File: src/rtl/echo_pkg.sv
// Shared types and constants for the echo indication serializer.
// ECHO_SER_HEADER_EN adds the HDR state to the serializer state enum.
package echo_pkg;

    localparam int WORD_W_DEF = 32;
    localparam logic [15:0] HDR_LEN = 16'd3;

`ifdef ECHO_SER_HEADER_EN
    typedef enum logic [2:0] {IDLE, HDR, W0, W1, W2} ser_state_e;
`else
    typedef enum logic [2:0] {IDLE, W0, W1, W2} ser_state_e;
`endif

endpackage

File: src/rtl/echo_msg_fifo.sv
// Circular message buffer: DEPTH entries of WIDTH bits, head visible combinationally.
// Control (pointers, count) is reset; storage is not.
module echo_msg_fifo #(
    parameter int DEPTH = 2,
    parameter int WIDTH = 96
) (
    input  logic                       CLK,
    input  logic                       nRST,
    input  logic                       enq,
    input  logic [WIDTH-1:0]           enq_data,
    input  logic                       deq,
    output logic [WIDTH-1:0]           deq_data,
    output logic                       full,
    output logic                       empty,
    output logic [$clog2(DEPTH):0]     count
);

    localparam int AW = $clog2(DEPTH);
    localparam int CW = AW + 1;

    logic [WIDTH-1:0] mem [DEPTH];
    logic [AW-1:0]    wptr;
    logic [AW-1:0]    rptr;
    logic             do_enq;
    logic             do_deq;

    assign full     = (count == CW'(DEPTH));
    assign empty    = (count == '0);
    assign do_enq   = enq & ~full;
    assign do_deq   = deq & ~empty;
    assign deq_data = mem[rptr];

    // DEPTH is a power of two, so pointer overflow is the wrap
    always_ff @(posedge CLK) begin
        if (!nRST) begin
            wptr  <= '0;
            rptr  <= '0;
            count <= '0;
        end else begin
            if (do_enq) wptr <= wptr + 1'b1;
            if (do_deq) rptr <= rptr + 1'b1;
            case ({do_enq, do_deq})
                2'b10:   count <= count + 1'b1;
                2'b01:   count <= count - 1'b1;
                default: count <= count;
            endcase
        end
    end

    always_ff @(posedge CLK) begin
        if (do_enq) mem[wptr] <= enq_data;
    end

endmodule

File: src/rtl/echo_indication_serializer.sv
// Buffers {v, meth, tag} indication messages and emits them as WORD_W words (tag first).
// Define ECHO_SER_HEADER_EN to prefix each message with a {3, seq} header word.
module echo_indication_serializer
    import echo_pkg::*;
#(
    parameter int DEPTH  = 2,
    parameter int WORD_W = WORD_W_DEF
) (
    input  logic                  CLK,
    input  logic                  nRST,
    input  logic                  pipe_enq__ENA,
    input  logic [3*WORD_W-1:0]   pipe_enq_v,
    output logic                  pipe_enq__RDY,
    output logic                  out_enq__ENA,
    output logic [WORD_W-1:0]     out_enq_v,
    output logic                  out_enq_last,
    input  logic                  out_enq__RDY
);

    localparam int CW = $clog2(DEPTH) + 1;

`ifdef ECHO_SER_HEADER_EN
    localparam ser_state_e FIRST = HDR;
`else
    localparam ser_state_e FIRST = W0;
`endif

    ser_state_e          state;
    ser_state_e          state_nxt;
    logic [3*WORD_W-1:0] head;
    logic                full;
    logic                empty;
    logic [CW-1:0]       count;
    logic                xfer;
    logic                pop;

    echo_msg_fifo #(
        .DEPTH (DEPTH),
        .WIDTH (3*WORD_W)
    ) u_fifo (
        .CLK      (CLK),
        .nRST     (nRST),
        .enq      (pipe_enq__ENA),
        .enq_data (pipe_enq_v),
        .deq      (pop),
        .deq_data (head),
        .full     (full),
        .empty    (empty),
        .count    (count)
    );

    assign pipe_enq__RDY = ~full;

    // Outputs are forced quiet while reset is held so nothing leaks mid-reset
    assign xfer         = nRST & (state != IDLE) & out_enq__RDY;
    assign pop          = xfer & (state == W2);
    assign out_enq__ENA = xfer;
    assign out_enq_last = nRST & (state == W2);

`ifdef ECHO_SER_HEADER_EN
    logic [15:0] seq;

    always_ff @(posedge CLK) begin
        if (!nRST)    seq <= '0;
        else if (pop) seq <= seq + 16'd1;
    end
`endif

    always_comb begin
        out_enq_v = '0;
        if (nRST) begin
            case (state)
`ifdef ECHO_SER_HEADER_EN
                HDR:     out_enq_v = WORD_W'({HDR_LEN, seq});
`endif
                W0:      out_enq_v = head[WORD_W-1:0];
                W1:      out_enq_v = head[2*WORD_W-1:WORD_W];
                W2:      out_enq_v = head[3*WORD_W-1:2*WORD_W];
                default: out_enq_v = '0;
            endcase
        end
    end

    always_comb begin
        state_nxt = state;
        case (state)
            IDLE: if (!empty) state_nxt = FIRST;
`ifdef ECHO_SER_HEADER_EN
            HDR:  if (xfer) state_nxt = W0;
`endif
            W0:   if (xfer) state_nxt = W1;
            W1:   if (xfer) state_nxt = W2;
            // Another message already waiting: start it without an idle gap
            W2:   if (xfer) state_nxt = (count > CW'(1)) ? FIRST : IDLE;
            default: state_nxt = IDLE;
        endcase
    end

    always_ff @(posedge CLK) begin
        if (!nRST) state <= IDLE;
        else       state <= state_nxt;
    end

endmodule

File: config.mk
export PLATFORM = ihp-sg13g2
export DESIGN_NAME = echo_indication_serializer
export DESIGN_NICKNAME = d
export VERILOG_FILES = /design/src/rtl/echo_pkg.sv /design/src/rtl/echo_msg_fifo.sv /design/src/rtl/echo_indication_serializer.sv
export SDC_FILE = /design/constraint.sdc
export NUM_CORES = 1
export LEC_CHECK = 0
export BUFFER_PORTS_ARGS = -buffer_cell sg13g2_buf_4
export CORE_MARGIN = 17
export CORE_UTILIZATION = 50
export CTS_CLUSTER_DIAMETER = 40
export DETAILED_ROUTE_END_ITERATION = 8
export GPL_TIMING_DRIVEN = 1
export PLACE_DENSITY = 0.73
export SYNTH_ARGS = -nofsm -noshare
export SYNTH_HDL_FRONTEND = slang
export SYNTH_SLANG_ARGS = --single-unit
File: constraint.sdc
create_clock -name CLK -period 1.8 [get_ports CLK]
set_clock_uncertainty 0.1 [all_clocks]
set_input_delay 0.27 -clock CLK [delete_from_list [all_inputs] [get_ports CLK]]
set_output_delay 0.27 -clock CLK [all_outputs]
set_load 0.005 [all_outputs]
# After elaboration in Yosys (flattened, before gate mapping)
# Memory sizes are Yosys's and may differ from the RTL's. A register that Yosys moved wholly into a read port is not among the register bits.
# Cells that the tools add are included.
# totals
regBits	7
ram_bits	192
inputBits	100
output_inout_bits	35
wordCells	46
n_memories	1
# memory_table
memory	depth	width	read_ports	rd_ports_with_merged_regs	wr	line_no	rtl
u_fifo.mem	2	96	1	1	1	echo_msg_fifo.sv:21	logic [WIDTH-1:0] mem [DEPTH];
# classes
add_sub_neg	4
order_cmp	1
n_eq_ne	10
mux	13
n_bitwise	8
n_reduce_logical	5
# ops
cell	count
$pmux W32 S3	1
$mux W32	1
$mux W3	4
$pmux W3 S4	1
$ne A2 B2 Y1 const B	4
$and A1 B1 Y1	6
$eq A3 B2 Y1 const B	2
$mux W1	5
$eq A2 B2 Y1 const B	2
$pmux W2 S2	1
$reduce_and A4 Y1	1
$eq A3 B1 Y1 const B	1
$logic_not A3 Y1	1
$reduce_bool A3 Y1	1
$add A1 B1 Y1 const B	2
$add A2 B1 Y2 const B	1
$eq A2 B1 Y1 const B	1
$gt A2 B1 Y1 const B	1
$logic_not A2 Y1	1
$not A1 Y1	2
$reduce_bool A2 Y1	1
$sub A2 B1 Y2 const B	1

# Depth between registers and ports, before layout
# Gate-level depths: netlist of the first run.
# depth
depth_word	7
ltp_mapped	8
ltp_nobuf	4

# Hierarchy
# Synthesis of the first run repeated with hierarchy kept, for this count alone.
# unflattened
hier_cells	749
hier_area_um2	17991.6
# modules_own_cells
module	instances	cells_each	area_per_inst_um2	seq_area_each_um2
echo_msg_fifo	1	547	15876.0	9650.8
echo_indication_serializer	1	202	2115.6	98.0

# Worst setup path before layout of the first run
# No wires, ideal clock.
# synth_timing
path_type	in2out
start	input nRST
end	output out_enq_v[10]
arrival_time_ps	800
required_ps	1430
setup_slack_ps	630
path_stages	6
n_path_buf	3
cell_sequence	buf_1 > and3_1 > buf_2 > buf_2 > nand2_1 > nand3_1
# synth_between
elab_chain_len	1
# synth_lines
item	line_no	rtl
from (decl)	echo_indication_serializer.sv:10	input logic nRST,
$mux W32	echo_indication_serializer.sv:71	if (nRST) begin
to (decl)	echo_indication_serializer.sv:15	output logic [WORD_W-1:0] out_enq_v,
# No other way between the ends.

==> results of run 1 <==
[Yosys cell counts (all sizes together), types with 3 or more instances]
| cell type | n | area share |
|---|---|---|
| inv | 5 | 0.0019 |
| buf | 50 | 0.050 |
| o21ai | 5 | 0.0026 |
| nand3 | 34 | 0.018 |
| nand2 | 34 | 0.014 |
| mux2 | 288 | 0.30 |
| dfrbpq | 199 | 0.56 |
| nand3b | 4 | 0.0029 |
| a21oi | 7 | 0.0037 |
| nor3 | 3 | 0.0020 |
| nand2b | 64 | 0.033 |
[worst paths after layout]
kind	cells after the start	end	slack (ns)
max	6	out_enq_v[14]	0.1
min	3	state[0]$_SDFFE_PN0P_	0.05
max reg2reg	6	u_fifo.mem[1][53]$_DFFE_PP_	0.26
min reg2reg	1	u_fifo.mem[1][67]$_DFFE_PP_	0.21
[power groups by stage]
stage | combinational, mW | clock (mW) | sequential (mW)
4_1_cts | 1.64 | 4.02 | 7.61
3_3_place_gp | 1.47 | 0 | 7.64
5_1_grt | 1.79 | 4.19 | 7.69
3_5_place_dp | 1.49 | 0 | 7.66
2_1_floorplan | 1.16 | 0 | 7.52
6_report | 1.65 | 3.97 | 7.60
[critical path: cells and delay by family (launching register included)]
family | cells | cell delay, ns
buf+inv | 3 | 0.40
flops | 1 | 0.21
mux | 1 | 0.18
simple gates | 2 | 0.18
[logic make-up after synthesis]
| logic type | count (synthesis) |
|---|---|
| AND/OR/NAND/NOR | 148 |
| buffers and inverters | 55 |
| multiplexers | 288 |
| other | 1 |
| flip-flops | 199 |
| XOR/XNOR | 1 |
| AO/OA/AOI/OAI | 14 |
[sequential cells by signal, indices dropped and copies added, names as in the netlist, named ones only]
signal	flops
u_fifo.mem	192
u_fifo.count	2
u_fifo.rptr	1
u_fifo.wptr	1
state	2
[metal layers]
layer	GRT usage	part of all wire	up-vias
Metal1	-	-	3450
Metal2	0.2153	0.56	2746
Metal3	0.1370	0.43	27
Metal4	0	0.0041	0
Metal5	0	0	-
[through the flow]
stage                     setup slack, ns  std cells    util  hold WS [ns]  area [um2]
final                             0.09706       1212  0.7048       0.05007       23760
after global placement             0.2595       1054  0.6077        0.2077       20480
after detailed placement           0.2182       1054  0.6077        0.2095       20480
after CTS                        0.001572       1208  0.7020      0.001628       23660
after floorplan                    0.6296        904       -        0.1941       18800
after global routing             -0.01808       1212  0.7048       0.02863       23760
[final cells by class]
cell class | instances | area [um2]
clock buffer | 49 | 1504
clock inverter | 7 | 38.10
fill | 1414 | 9948
inverter | 5 | 32.66
multi-input combinational | 451 | 6702
sequential | 199 | 9752
tie | 199 | 1444
timing repair buffer | 302 | 4282
[repair_timing]
item | CTS | global route
pin swaps | 1 | 2
setup buffers | 1 | 3
resized for setup | 11 | 15
endpoints found under the setup margin | 28 | 26
hold endpoints to repair | 190 | 1
hold buffers | 97 | 1
==> results.txt, run 1 <==
The flow ran to the end, but the final reports show violations. The final reports fail on fanout limit. The overall die area is between 40000 and 50000 um2. The clock latency of the later-clocked register in the worst-skew pair is about 0.37 ns.

The floorplan step set the die height to around 220 um. The TritonCTS buffer count came out at between 40 and 50. The tool flagged a number of max-cap violations equal to 0. The data required time at the worst endpoint is 1.43 ns.

The setup path with the least slack is of type reg -> out. The clock period minus final worst setup slack came out at approximately 1.7 ns. The post-synthesis sequential area ratio came out at 0.5614.

The hold violation count in the final report is 0. The DRC violation count after routing came out at 0. Wire segments on Metal3 add up to approximately 13 mm in the final route. For the pin with the worst max-slew slack, the measured transition is ~0.44 ns. The number of H-tree branching levels came out at 5. The number of tapcells is 0. For this design the ratio of total power to cell area is 556.4 nW/um2.

The number of max-fanout violations in the final report was 1. For this run, the post-layout net count is 1307. The arrival time of the worst setup path is about 1.3 ns. The switching power is about 2.2 mW. The total clock sinks is around 200. The summed instance area of the synthesized netlist is 17360 um2. The maximum buffer depth of the clock tree came out at 3. The congestion estimate from routability-driven global placement came to about 0.50. The number of slew-limit violations in the final report came out at 0.

The Metal4 wirelength from detailed routing is about 130 um. For this configuration, the core starts out at a cell density of 0.5152. The post-synthesis compound-gate area fraction came out at 0.007626. The root buffer cell chosen for the clock tree is buf_8.

The launching element type of the critical path is a flop. The number of rows created at floorplan came out at between 40 and 50. In the layout the commonest cells are mux2_1, tiehi, dfrbpq_1.

Measured along the x axis, the die boundary spans roughly 220 um. The repair_antennas step left the layout with diodes totalling 0. The number of warning messages in the yosys log came out at 1. The post-detailed-route wirelength per cell came out at 25.52 um. The fraction of final layout cells with drive strength greater than 1 is 0.1947. Counting flops and latches in the post-synthesis netlist gives 199. The number of antenna violations at the first check in global routing is 0. The first global-routing pass estimated a little under 50 mm of wire. Of the total power, the clock network draws 0.300. The portion of total power attributed to sequential cells is 0.575. The worst hold path begins at out_enq__RDY. After detailed routing, the wire length on Metal2 is roughly 17 mm.

By area, the combinational part of the netlist is dominated by multiplexers. The overall power consumption came out at ~13 mW. The detailed router placed around 6200 vias in this run. The launch instance of the worst register-to-register path is u_fifo.count[1]$_SDFFE_PN0P_.

Of the post-synthesis cell area, the part taken by muxes is 0.3016. The parity-gate share of the synthesized area counting xor and xnor cells is 0.0008359. The biggest cell delay along the critical path is approximately 0.21 ns. The final setup violation count came out at 0.

In the synthesized netlist the dominant register cell turns out to be dfrbpq_1. The number of buffer cells added on primary ports is between 100 and 150. The routed wire length came out at between 30 and 40 mm. The number of violations reported at the end of detailed-routing iteration 0 came out at 249. VDD sags by at most slightly above 0.008 V. The via count of the first global-routing pass is between 7000 and 8000. The total congestion overflow after global routing is 0. The combined global-route utilization of all metal layers came out at 0.08604. The cell internal power dissipation came out at between 10 and 15 mW. The number of iterations in the first detailed-routing pass is 4.

The number of placed I/O pins came out at between 100 and 150. The instance count of the mapped netlist came out at between 700 and 800. The endpoint kind of the worst setup timing path is an output port. Headroom to the max-slew limit came out at 0.8232. After synthesis, the mean cell area works out to ~25 um2. The clock edge transition at the registers on the reported setup and hold paths came out at around 0.03 ns. The clock tree from TritonCTS is done. Of the total power, the share spent switching nets is 0.1646. Of the total synthesized cell area, the portion taken by AND, OR, NAND and NOR gates is 0.07597. The area of the core is about 34000 um2. Leaving out fill and tap cells, the most frequent cell in the layout is mux2_1. The final setup TNS came out at 0 ns. Dividing the detail-routed via count by the number of cells gives around 5. The fraction of power consumed by combinational cells came out at 0.125.

The distinct cell type count after synthesis came out at 29. The signal on the critical path passes through buf_4 > buf_2 > mux2_1 > nand2_1 > nand3_1 > buf_4. The peak clock frequency supported by timing is approximately 590 MHz.

The period utilization came out at 0.9461. The cell that appears most often on the critical path is buf_4. The pin count of the biggest net entering global routing came out at 17. Detailed placement finished with a half-perimeter wire length of about 23 mm. The top fanout value on the critical path came out at 8. The critical-path cell with the highest stage delay is dfrbpq_2.

The count of nets left with antenna violations once routing finished came out at 0. Relative to the synthesized area, the layout overhead comes to 36.81%. In this run the static leakage power is ~850 nW.

The path class of the tightest hold or removal check is in -> reg.
Power figures use the tool's default switching activity.
==> inputs of run 2 (changes only) <==
PLACE_DENSITY = 0.69   (was 0.73)
==> results.txt, run 2 (synthesis results as in run 1) <==
Outcome: finished, violations left (unchanged). The overall power consumption came out at 13.24 mW (was 13.22 mW). The total clock sinks was 199 (unchanged). The biggest cell delay along the critical path is 0.22 ns (was 0.21 ns). The final HPWL from detailed placement is 23.31 mm (was 22.88 mm). The post-detailed-route wirelength per cell came out at 25.33 um (was 25.52 um). The standby leakage power is 831.6 nW (was 847.6 nW). The number of antenna diodes is 0 (unchanged). The via total after detailed routing is 6248 (was 6223).

The critical-path cell with the highest stage delay is dfrbpq_2 (unchanged). The combined global-route utilization of all metal layers came to 0.08668 (was 0.08604). The number of buffers and inverters on the critical path is 3 (unchanged). The arrival time of the worst setup path came to 1.32 ns (was 1.33 ns). The hold violation count in the final report came out at 0 (unchanged). The clock network fraction of total power is 0.300 (about the same).

The switching power came out at 2.188 mW (was 2.176 mW). The slew at the pin closest to its max-slew limit came out at 0.3453 ns (was 0.4433 ns). The launching element type of the critical path is a flop (unchanged). The data required time at the worst endpoint is 1.43 ns (about the same).

The proportion of total power due to net switching came to 0.1652 (was 0.1646). The final setup TNS is 0 ns (unchanged). The number of placed I/O pins was 135 (unchanged). The number of iterations in the first detailed-routing pass is 4 (unchanged).

The height of the chip came out at 220.4 um (unchanged). The number of H-tree branching levels came out at 5 (unchanged). The final core area utilization is 0.7081 (was 0.7048).

The first-pass GRT wire length is 48.65 mm (was 48.20 mm). The number of antenna violations at the first check in global routing came to 0 (unchanged). The total of fill cells in the finished design came out at 1453 (was 1414). The TritonCTS buffer count came out at 49 (unchanged). The commonest non-fill, non-tap cell in the layout is mux2_1 (unchanged). The cell at the root of the clock tree was buf_8 (unchanged). The number of rows created at floorplan was 48 (unchanged).

The initial core utilization is 0.5152 (unchanged). The worst min-delay path class is in -> reg (unchanged). The area of the core came out at 33700 um2 (unchanged). The pin count of the biggest net entering global routing was 17 (unchanged). The clock latency of the later-clocked register in the worst-skew pair came out at 0.37 ns (about the same). The worst hold slack is 0.01600 ns (was 0.05007 ns). The final setup violation count is 0 (unchanged). The routed wire length is 30.93 mm (was 30.94 mm). The number of placed cells counting well taps is 1067 (was 1054). The number of violations reported at the end of detailed-routing iteration 0 was 227 (was 249). The cell internal power dissipation is 11.05 mW (was 11.04 mW). The register ranked first by flip-flop count is u_fifo.mem (unchanged). Violations in the final reports: fanout limit (unchanged). The flip-flop count of the largest register after layout came out at 192 (unchanged). The chip width is 220.4 um (unchanged). The top fanout value on the critical path is 8 (unchanged). Biggest regs: u_fifo.mem (192), state (2), u_fifo.count (2) (unchanged). Top library cells by usage in the layout, fill and taps aside: mux2_1, tiehi, dfrbpq_1 (unchanged). The number of tapcells was 0 (unchanged).

The relative max-transition margin was 0.8623 (was 0.8232). The peak clock frequency supported by timing is 591.3 MHz (was 587.2 MHz). The overall die area is 48560 um2 (unchanged).

The number of maximum-capacitance constraint violations is 0 (unchanged). The clock period minus final worst setup slack is 1.691 ns (was 1.703 ns). The non-filler instance count after layout came out at 1221 (was 1212).

The power per unit of standard cell area came out at 554.9 nW/um2 (was 556.4 nW/um2). The growth of design area from synthesis to finish is 37.44% (was 36.81%). The worst setup path category is reg -> out (unchanged).

The maximum buffer depth of the clock tree is 3 (unchanged). The number of buffer cells added on primary ports came to 134 (unchanged). The remaining number of nets flagged by the antenna check after routing came out at 0 (unchanged). The vias per cell was 5.117 (was 5.134). Worst-path cell chain: buf_8 > buf_1 > mux2_1 > nand2b_1 > nand3_1 > buf_4 (was buf_4 > buf_2 > mux2_1 > nand2_1 > nand3_1 > buf_4).

The endpoint kind of the worst setup timing path is an output port (unchanged). The clock edge transition at the registers on the reported setup and hold paths was 0.03 ns (about the same). The via count of the first global-routing pass is 7219 (was 7149). The number of slew-limit violations in the final report is 0 (unchanged). The total congestion overflow after global routing came out at 0 (unchanged).

The period utilization was 0.9395 (was 0.9461). The number of max-fanout violations in the final report is 1 (unchanged). The portion of total power attributed to sequential cells is 0.574 (was 0.575). The maximum resistive drop on vdd is 0.03193 V (was 0.008058 V). The fraction of final layout cells with drive strength greater than 1 is 0.1916 (was 0.1947). The cell type group with the largest total delay on the critical path is buffers and inverters (unchanged). The clock tree from TritonCTS is done (unchanged).

The fraction of power consumed by combinational cells is 0.125 (about the same). Setup repair after global routing left no endpoint under its margin. The net count reported at finish came out at 1316 (was 1307).

The final weighted congestion in routability-driven placement is 0.5276 (was 0.5042). The DRC violation count after routing came out at 0 (unchanged).
==> run 2: power groups by stage <==
stage / clock [mW] / combinational, mW / sequential (mW)
floorplan: 0 / 1.16 / 7.52
global placement: 0 / 1.50 / 7.64
detailed placement: 0 / 1.51 / 7.66
CTS: 4.03 / 1.66 / 7.62
global route: 4.19 / 1.81 / 7.69
finish: 3.98 / 1.66 / 7.60
==> run 2: metal layers <==
layer / up-vias / routed length (um) / GRT usage
Metal1: 3470 / - / -
Metal2: 2743 / 16830 / 0.2100
Metal3: 35 / 13950 / 0.1434
Metal4: 0 / 151 / 0
Metal5: - / 0 / 0
==> run 2: layout make-up <==
class	instances	area, um2	area share
clock inverter	7	38.10	0.001597
tie	199	1444	0.06052
sequential	199	9751	0.4086
multi-input combinational	451	6708	0.2811
clock buffer	49	1504	0.06303
inverter	5	32.66	0.001369
timing repair buffer	311	4387	0.1838
==> run 2: path summary, 6_finish.rpt <==
kind                                startpoint                           to  slack, ns  depth (start not counted)
hold reg to reg    u_fifo.mem[1][15]$_DFFE_PP_  u_fifo.mem[1][15]$_DFFE_PP_       0.22                          1
setup / recovery                          flop                out_enq_v[31]       0.11                          6
setup reg to reg  u_fifo.count[1]$_SDFFE_PN0P_  u_fifo.mem[1][21]$_DFFE_PP_       0.23                          6
hold / removal                   pipe_enq_v[2]   u_fifo.mem[0][2]$_DFFE_PP_       0.02                          2
==> run 2: what timing repair did <==
action	CTS	global route
setup endpoints to repair	24	32
endpoints found under the hold margin	186	0
pin swaps	0	2
hold buffers	97	0
resized for setup	9	16
setup buffers	0	1
==> run 2: through the flow <==
step                area, um2  setup slack (ns)
finish                  23860            0.1089
global route            23860          0.002249
CTS                     23770          -0.02679
detailed placement      20620            0.2349
global placement        20620            0.2500
floorplan               18800            0.6296
==> run 2: worst register-to-register path: cells and delay by family, from the launching register on <==
| kind | cells | stage delay (ns) |
|---|---|---|
| muxes | 1 | 0.21 |
| buffers and inverters | 3 | 0.57 |
| DFF | 1 | 0.22 |
| and+or+nand+nor | 2 | 0.35 |
==> inputs of run 3 (changes only) <==
CORE_MARGIN = 24   (was 17)
==> results.txt, run 3 (synthesis results as in run 1) <==
Outcome: finished, violations left (unchanged). Violations in the final reports: fanout limit (unchanged). The routed wire length is 32.14 mm (was 30.93 mm). The portion of total power attributed to sequential cells came out at 0.574 (about the same). The remaining number of nets flagged by the antenna check after routing came out at 0 (unchanged).

The cell at the root of the clock tree is buf_8 (unchanged). The relative max-transition margin is 0.7993 (was 0.8623). The final weighted congestion in routability-driven placement is 0.5178 (was 0.5276). The total clock sinks came to 199 (unchanged). The area of the core came out at 33790 um2 (was 33700 um2). The overall die area came out at 54920 um2 (was 48560 um2). The standby leakage power was 849.2 nW (was 831.6 nW).

The cell depth of the worst flop-to-flop path is 6 (unchanged). The number of antenna diodes is 0 (unchanged). The first-pass GRT wire length came out at 49.64 mm (was 48.65 mm). The wire length on Metal3 is 13.88 mm (was 13.95 mm).

The number of placed cells counting well taps came to 1063 (was 1067). The number of iterations in the first detailed-routing pass came out at 4 (unchanged). The net count reported at finish came to 1312 (was 1316). The commonest non-fill, non-tap cell in the layout is mux2_1 (unchanged). The cell depth of the worst hold path is 3 (was 2). The number of post-CTS setup repair buffers came out at 0 (unchanged). The register ranked first by flip-flop count is u_fifo.mem (unchanged). The peak clock frequency supported by timing came out at 585.4 MHz (was 591.3 MHz). The growth of design area from synthesis to finish is 36.84% (was 37.44%). The maximum resistive drop on vdd is 0.006452 V (was 0.03193 V). The number of max-fanout violations in the final report was 1 (unchanged). The start point of the worst min-delay path is out_enq__RDY (was pipe_enq_v[2]). The final HPWL from detailed placement is 24.09 mm (was 23.31 mm). The Metal4 wirelength from detailed routing is 428 um (was 151 um). The Metal2 layer wirelength in the final routing is 17.81 mm (was 16.83 mm). The DRC violation count after routing is 0 (unchanged).

The number of buffer cells added on primary ports came to 134 (unchanged). The worst-case hold path end point is state[0]$_SDFFE_PN0P_ (was u_fifo.mem[0][2]$_DFFE_PP_). Top library cells by usage in the layout, fill and taps aside: mux2_1, tiehi, dfrbpq_1 (unchanged). The power per unit of standard cell area was 556.7 nW/um2 (was 554.9 nW/um2). Biggest regs: u_fifo.mem (192), state (2), u_fifo.count (2) (unchanged). The launching element type of the critical path is a flop (unchanged). The vias per cell came to 5.126 (was 5.117). The data required time at the worst endpoint is 1.43 ns (about the same). The final setup TNS is 0 ns (unchanged).

The number of tapcells is 0 (unchanged). The top fanout value on the critical path came out at 8 (unchanged). The clock network fraction of total power is 0.300 (about the same). The clock edge transition at the registers on the reported setup and hold paths is 0.03 ns (about the same). The number of slew-limit violations in the final report is 0 (unchanged).

The number of H-tree branching levels is 5 (unchanged). The register-to-register setup slack came to 0.22 ns (was 0.23 ns). The via count of the first global-routing pass is 7108 (was 7219).

The pin count of the biggest net entering global routing came to 17 (unchanged). The hold violation count in the final report came out at 0 (unchanged). The number of violations reported at the end of detailed-routing iteration 0 came to 199 (was 227). The maximum buffer depth of the clock tree came out at 3 (unchanged). The flip-flop count of the largest register after layout was 192 (unchanged).

The slew at the pin closest to its max-slew limit came out at 0.5033 ns (was 0.3453 ns). The TritonCTS buffer count came to 49 (unchanged). The final setup violation count is 0 (unchanged).

The reg-to-reg critical path endpoint is u_fifo.mem[1][94]$_DFFE_PP_ (was u_fifo.mem[1][21]$_DFFE_PP_). The number of rows created at floorplan came out at 48 (unchanged). The fraction of power consumed by combinational cells came out at 0.125 (about the same). The fraction of final layout cells with drive strength greater than 1 is 0.1923 (was 0.1916).

The worst min-delay path class was in -> reg (unchanged). The cell internal power dissipation is 11.04 mW (was 11.05 mW). The clock latency of the later-clocked register in the worst-skew pair came out at 0.37 ns (about the same).

The initial core utilization came out at 0.5139 (was 0.5152). The clock period minus final worst setup slack is 1.708 ns (was 1.691 ns). The launch instance of the worst register-to-register path is u_fifo.count[1]$_SDFFE_PN0P_ (unchanged). The number of antenna violations at the first check in global routing came out at 0 (unchanged). The endpoint kind of the worst setup timing path is an output port (unchanged).

The worst setup path category is reg -> out (unchanged). The total congestion overflow after global routing came out at 0 (unchanged). The via total after detailed routing was 6238 (was 6248). The worst hold slack came to 0.03716 ns (was 0.01600 ns). The total of fill cells in the finished design is 1428 (was 1453).

The height of the chip came to 234.4 um (was 220.4 um). The switching power was 2.186 mW (was 2.188 mW). The combined global-route utilization of all metal layers is 0.07957 (was 0.08668).

The post-detailed-route wirelength per cell came to 26.41 um (was 25.33 um). The arrival time of the worst setup path is 1.34 ns (was 1.32 ns). Setup repair after global routing missed its margin: no (unchanged). The chip width is 234.4 um (was 220.4 um). The number of maximum-capacitance constraint violations came out at 0 (unchanged).

The non-filler instance count after layout came to 1217 (was 1221). The proportion of total power due to net switching is 0.1652 (about the same). The period utilization was 0.9491 (was 0.9395). The number of placed I/O pins came out at 135 (unchanged). The clock tree from TritonCTS is done (unchanged).
run 3: cell count changes in the layout (fill, tap and decap cells not counted), sizes merged:
cell	before	now
dlygate4sd3	97	98
buf	263	258
run 3: stage by stage:
step                instance area, um2  setup slack (ns)  power (mW)    util
global placement                 20550            0.1549       9.133  0.6082
global route                     23760         0.0003727       13.69  0.7032
floorplan                        18800            0.6296       8.676       -
detailed placement               20550            0.1574       9.169  0.6082
finish                           23760           0.09169       13.23  0.7032
CTS                              23720          0.003639       13.30  0.7020
run 3: worst max-delay path, cell delays in order (launching register included):
cell,delay (ns)
dfrbpq_2,0.21
buf_8,0.10
buf_2,0.13
mux2_1,0.18
nand2_1,0.04
nand3_1,0.17
buf_4,0.13
run 3: final cells by class:
type	count	area [um2]	area share
Sequential cell	199	9751	0.4104
Multi-Input combinational cell	451	6702	0.2821
Timing Repair Buffer	307	4289	0.1805
Clock buffer	49	1504	0.06330
Tie cell	199	1444	0.06078
Clock inverter	7	38.10	0.001604
Inverter	5	32.66	0.001374
run 3: power by group through the flow:
stage	sequential (mW)	clock, mW	combinational, mW
finish	7.60	3.97	1.66
floorplan	7.52	0	1.16
global route	7.69	4.19	1.81
detailed placement	7.65	0	1.51
CTS	7.61	4.03	1.67
global placement	7.63	0	1.50
run 3: worst max path at each step:
stage | to | start | cells past startpoint | slack, ns
global route | out_enq_v[19] | state[1]$_SDFFE_PN0P_ | 6 | 0.0004
CTS | out_enq_v[5] | state[1]$_SDFFE_PN0P_ | 6 | 0.004
detailed placement | u_fifo.mem[1][32]$_DFFE_PP_ | u_fifo.count[1]$_SDFFE_PN0P_ | 6 | 0.16
global placement | u_fifo.mem[1][3]$_DFFE_PP_ | u_fifo.count[1]$_SDFFE_PN0P_ | 6 | 0.15
finish | out_enq_v[22] | flop | 6 | 0.09
floorplan | out_enq_v[10] | nRST | 6 | 0.63
run 3: routing by layer:
metal / up-vias / global-route usage / part of all wire
Metal4: 2 / 0.0004768 / 0.013
Metal3: 66 / 0.1255 / 0.43
Metal5: - / 0 / 0.00044
Metal1: 3450 / - / -
Metal2: 2720 / 0.2000 / 0.55
run 3: what timing repair did:
item	in CTS	in global routing
endpoints found under the setup margin	27	30
resized for setup	9	13
hold endpoints to repair	187	0
hold buffers	98	0
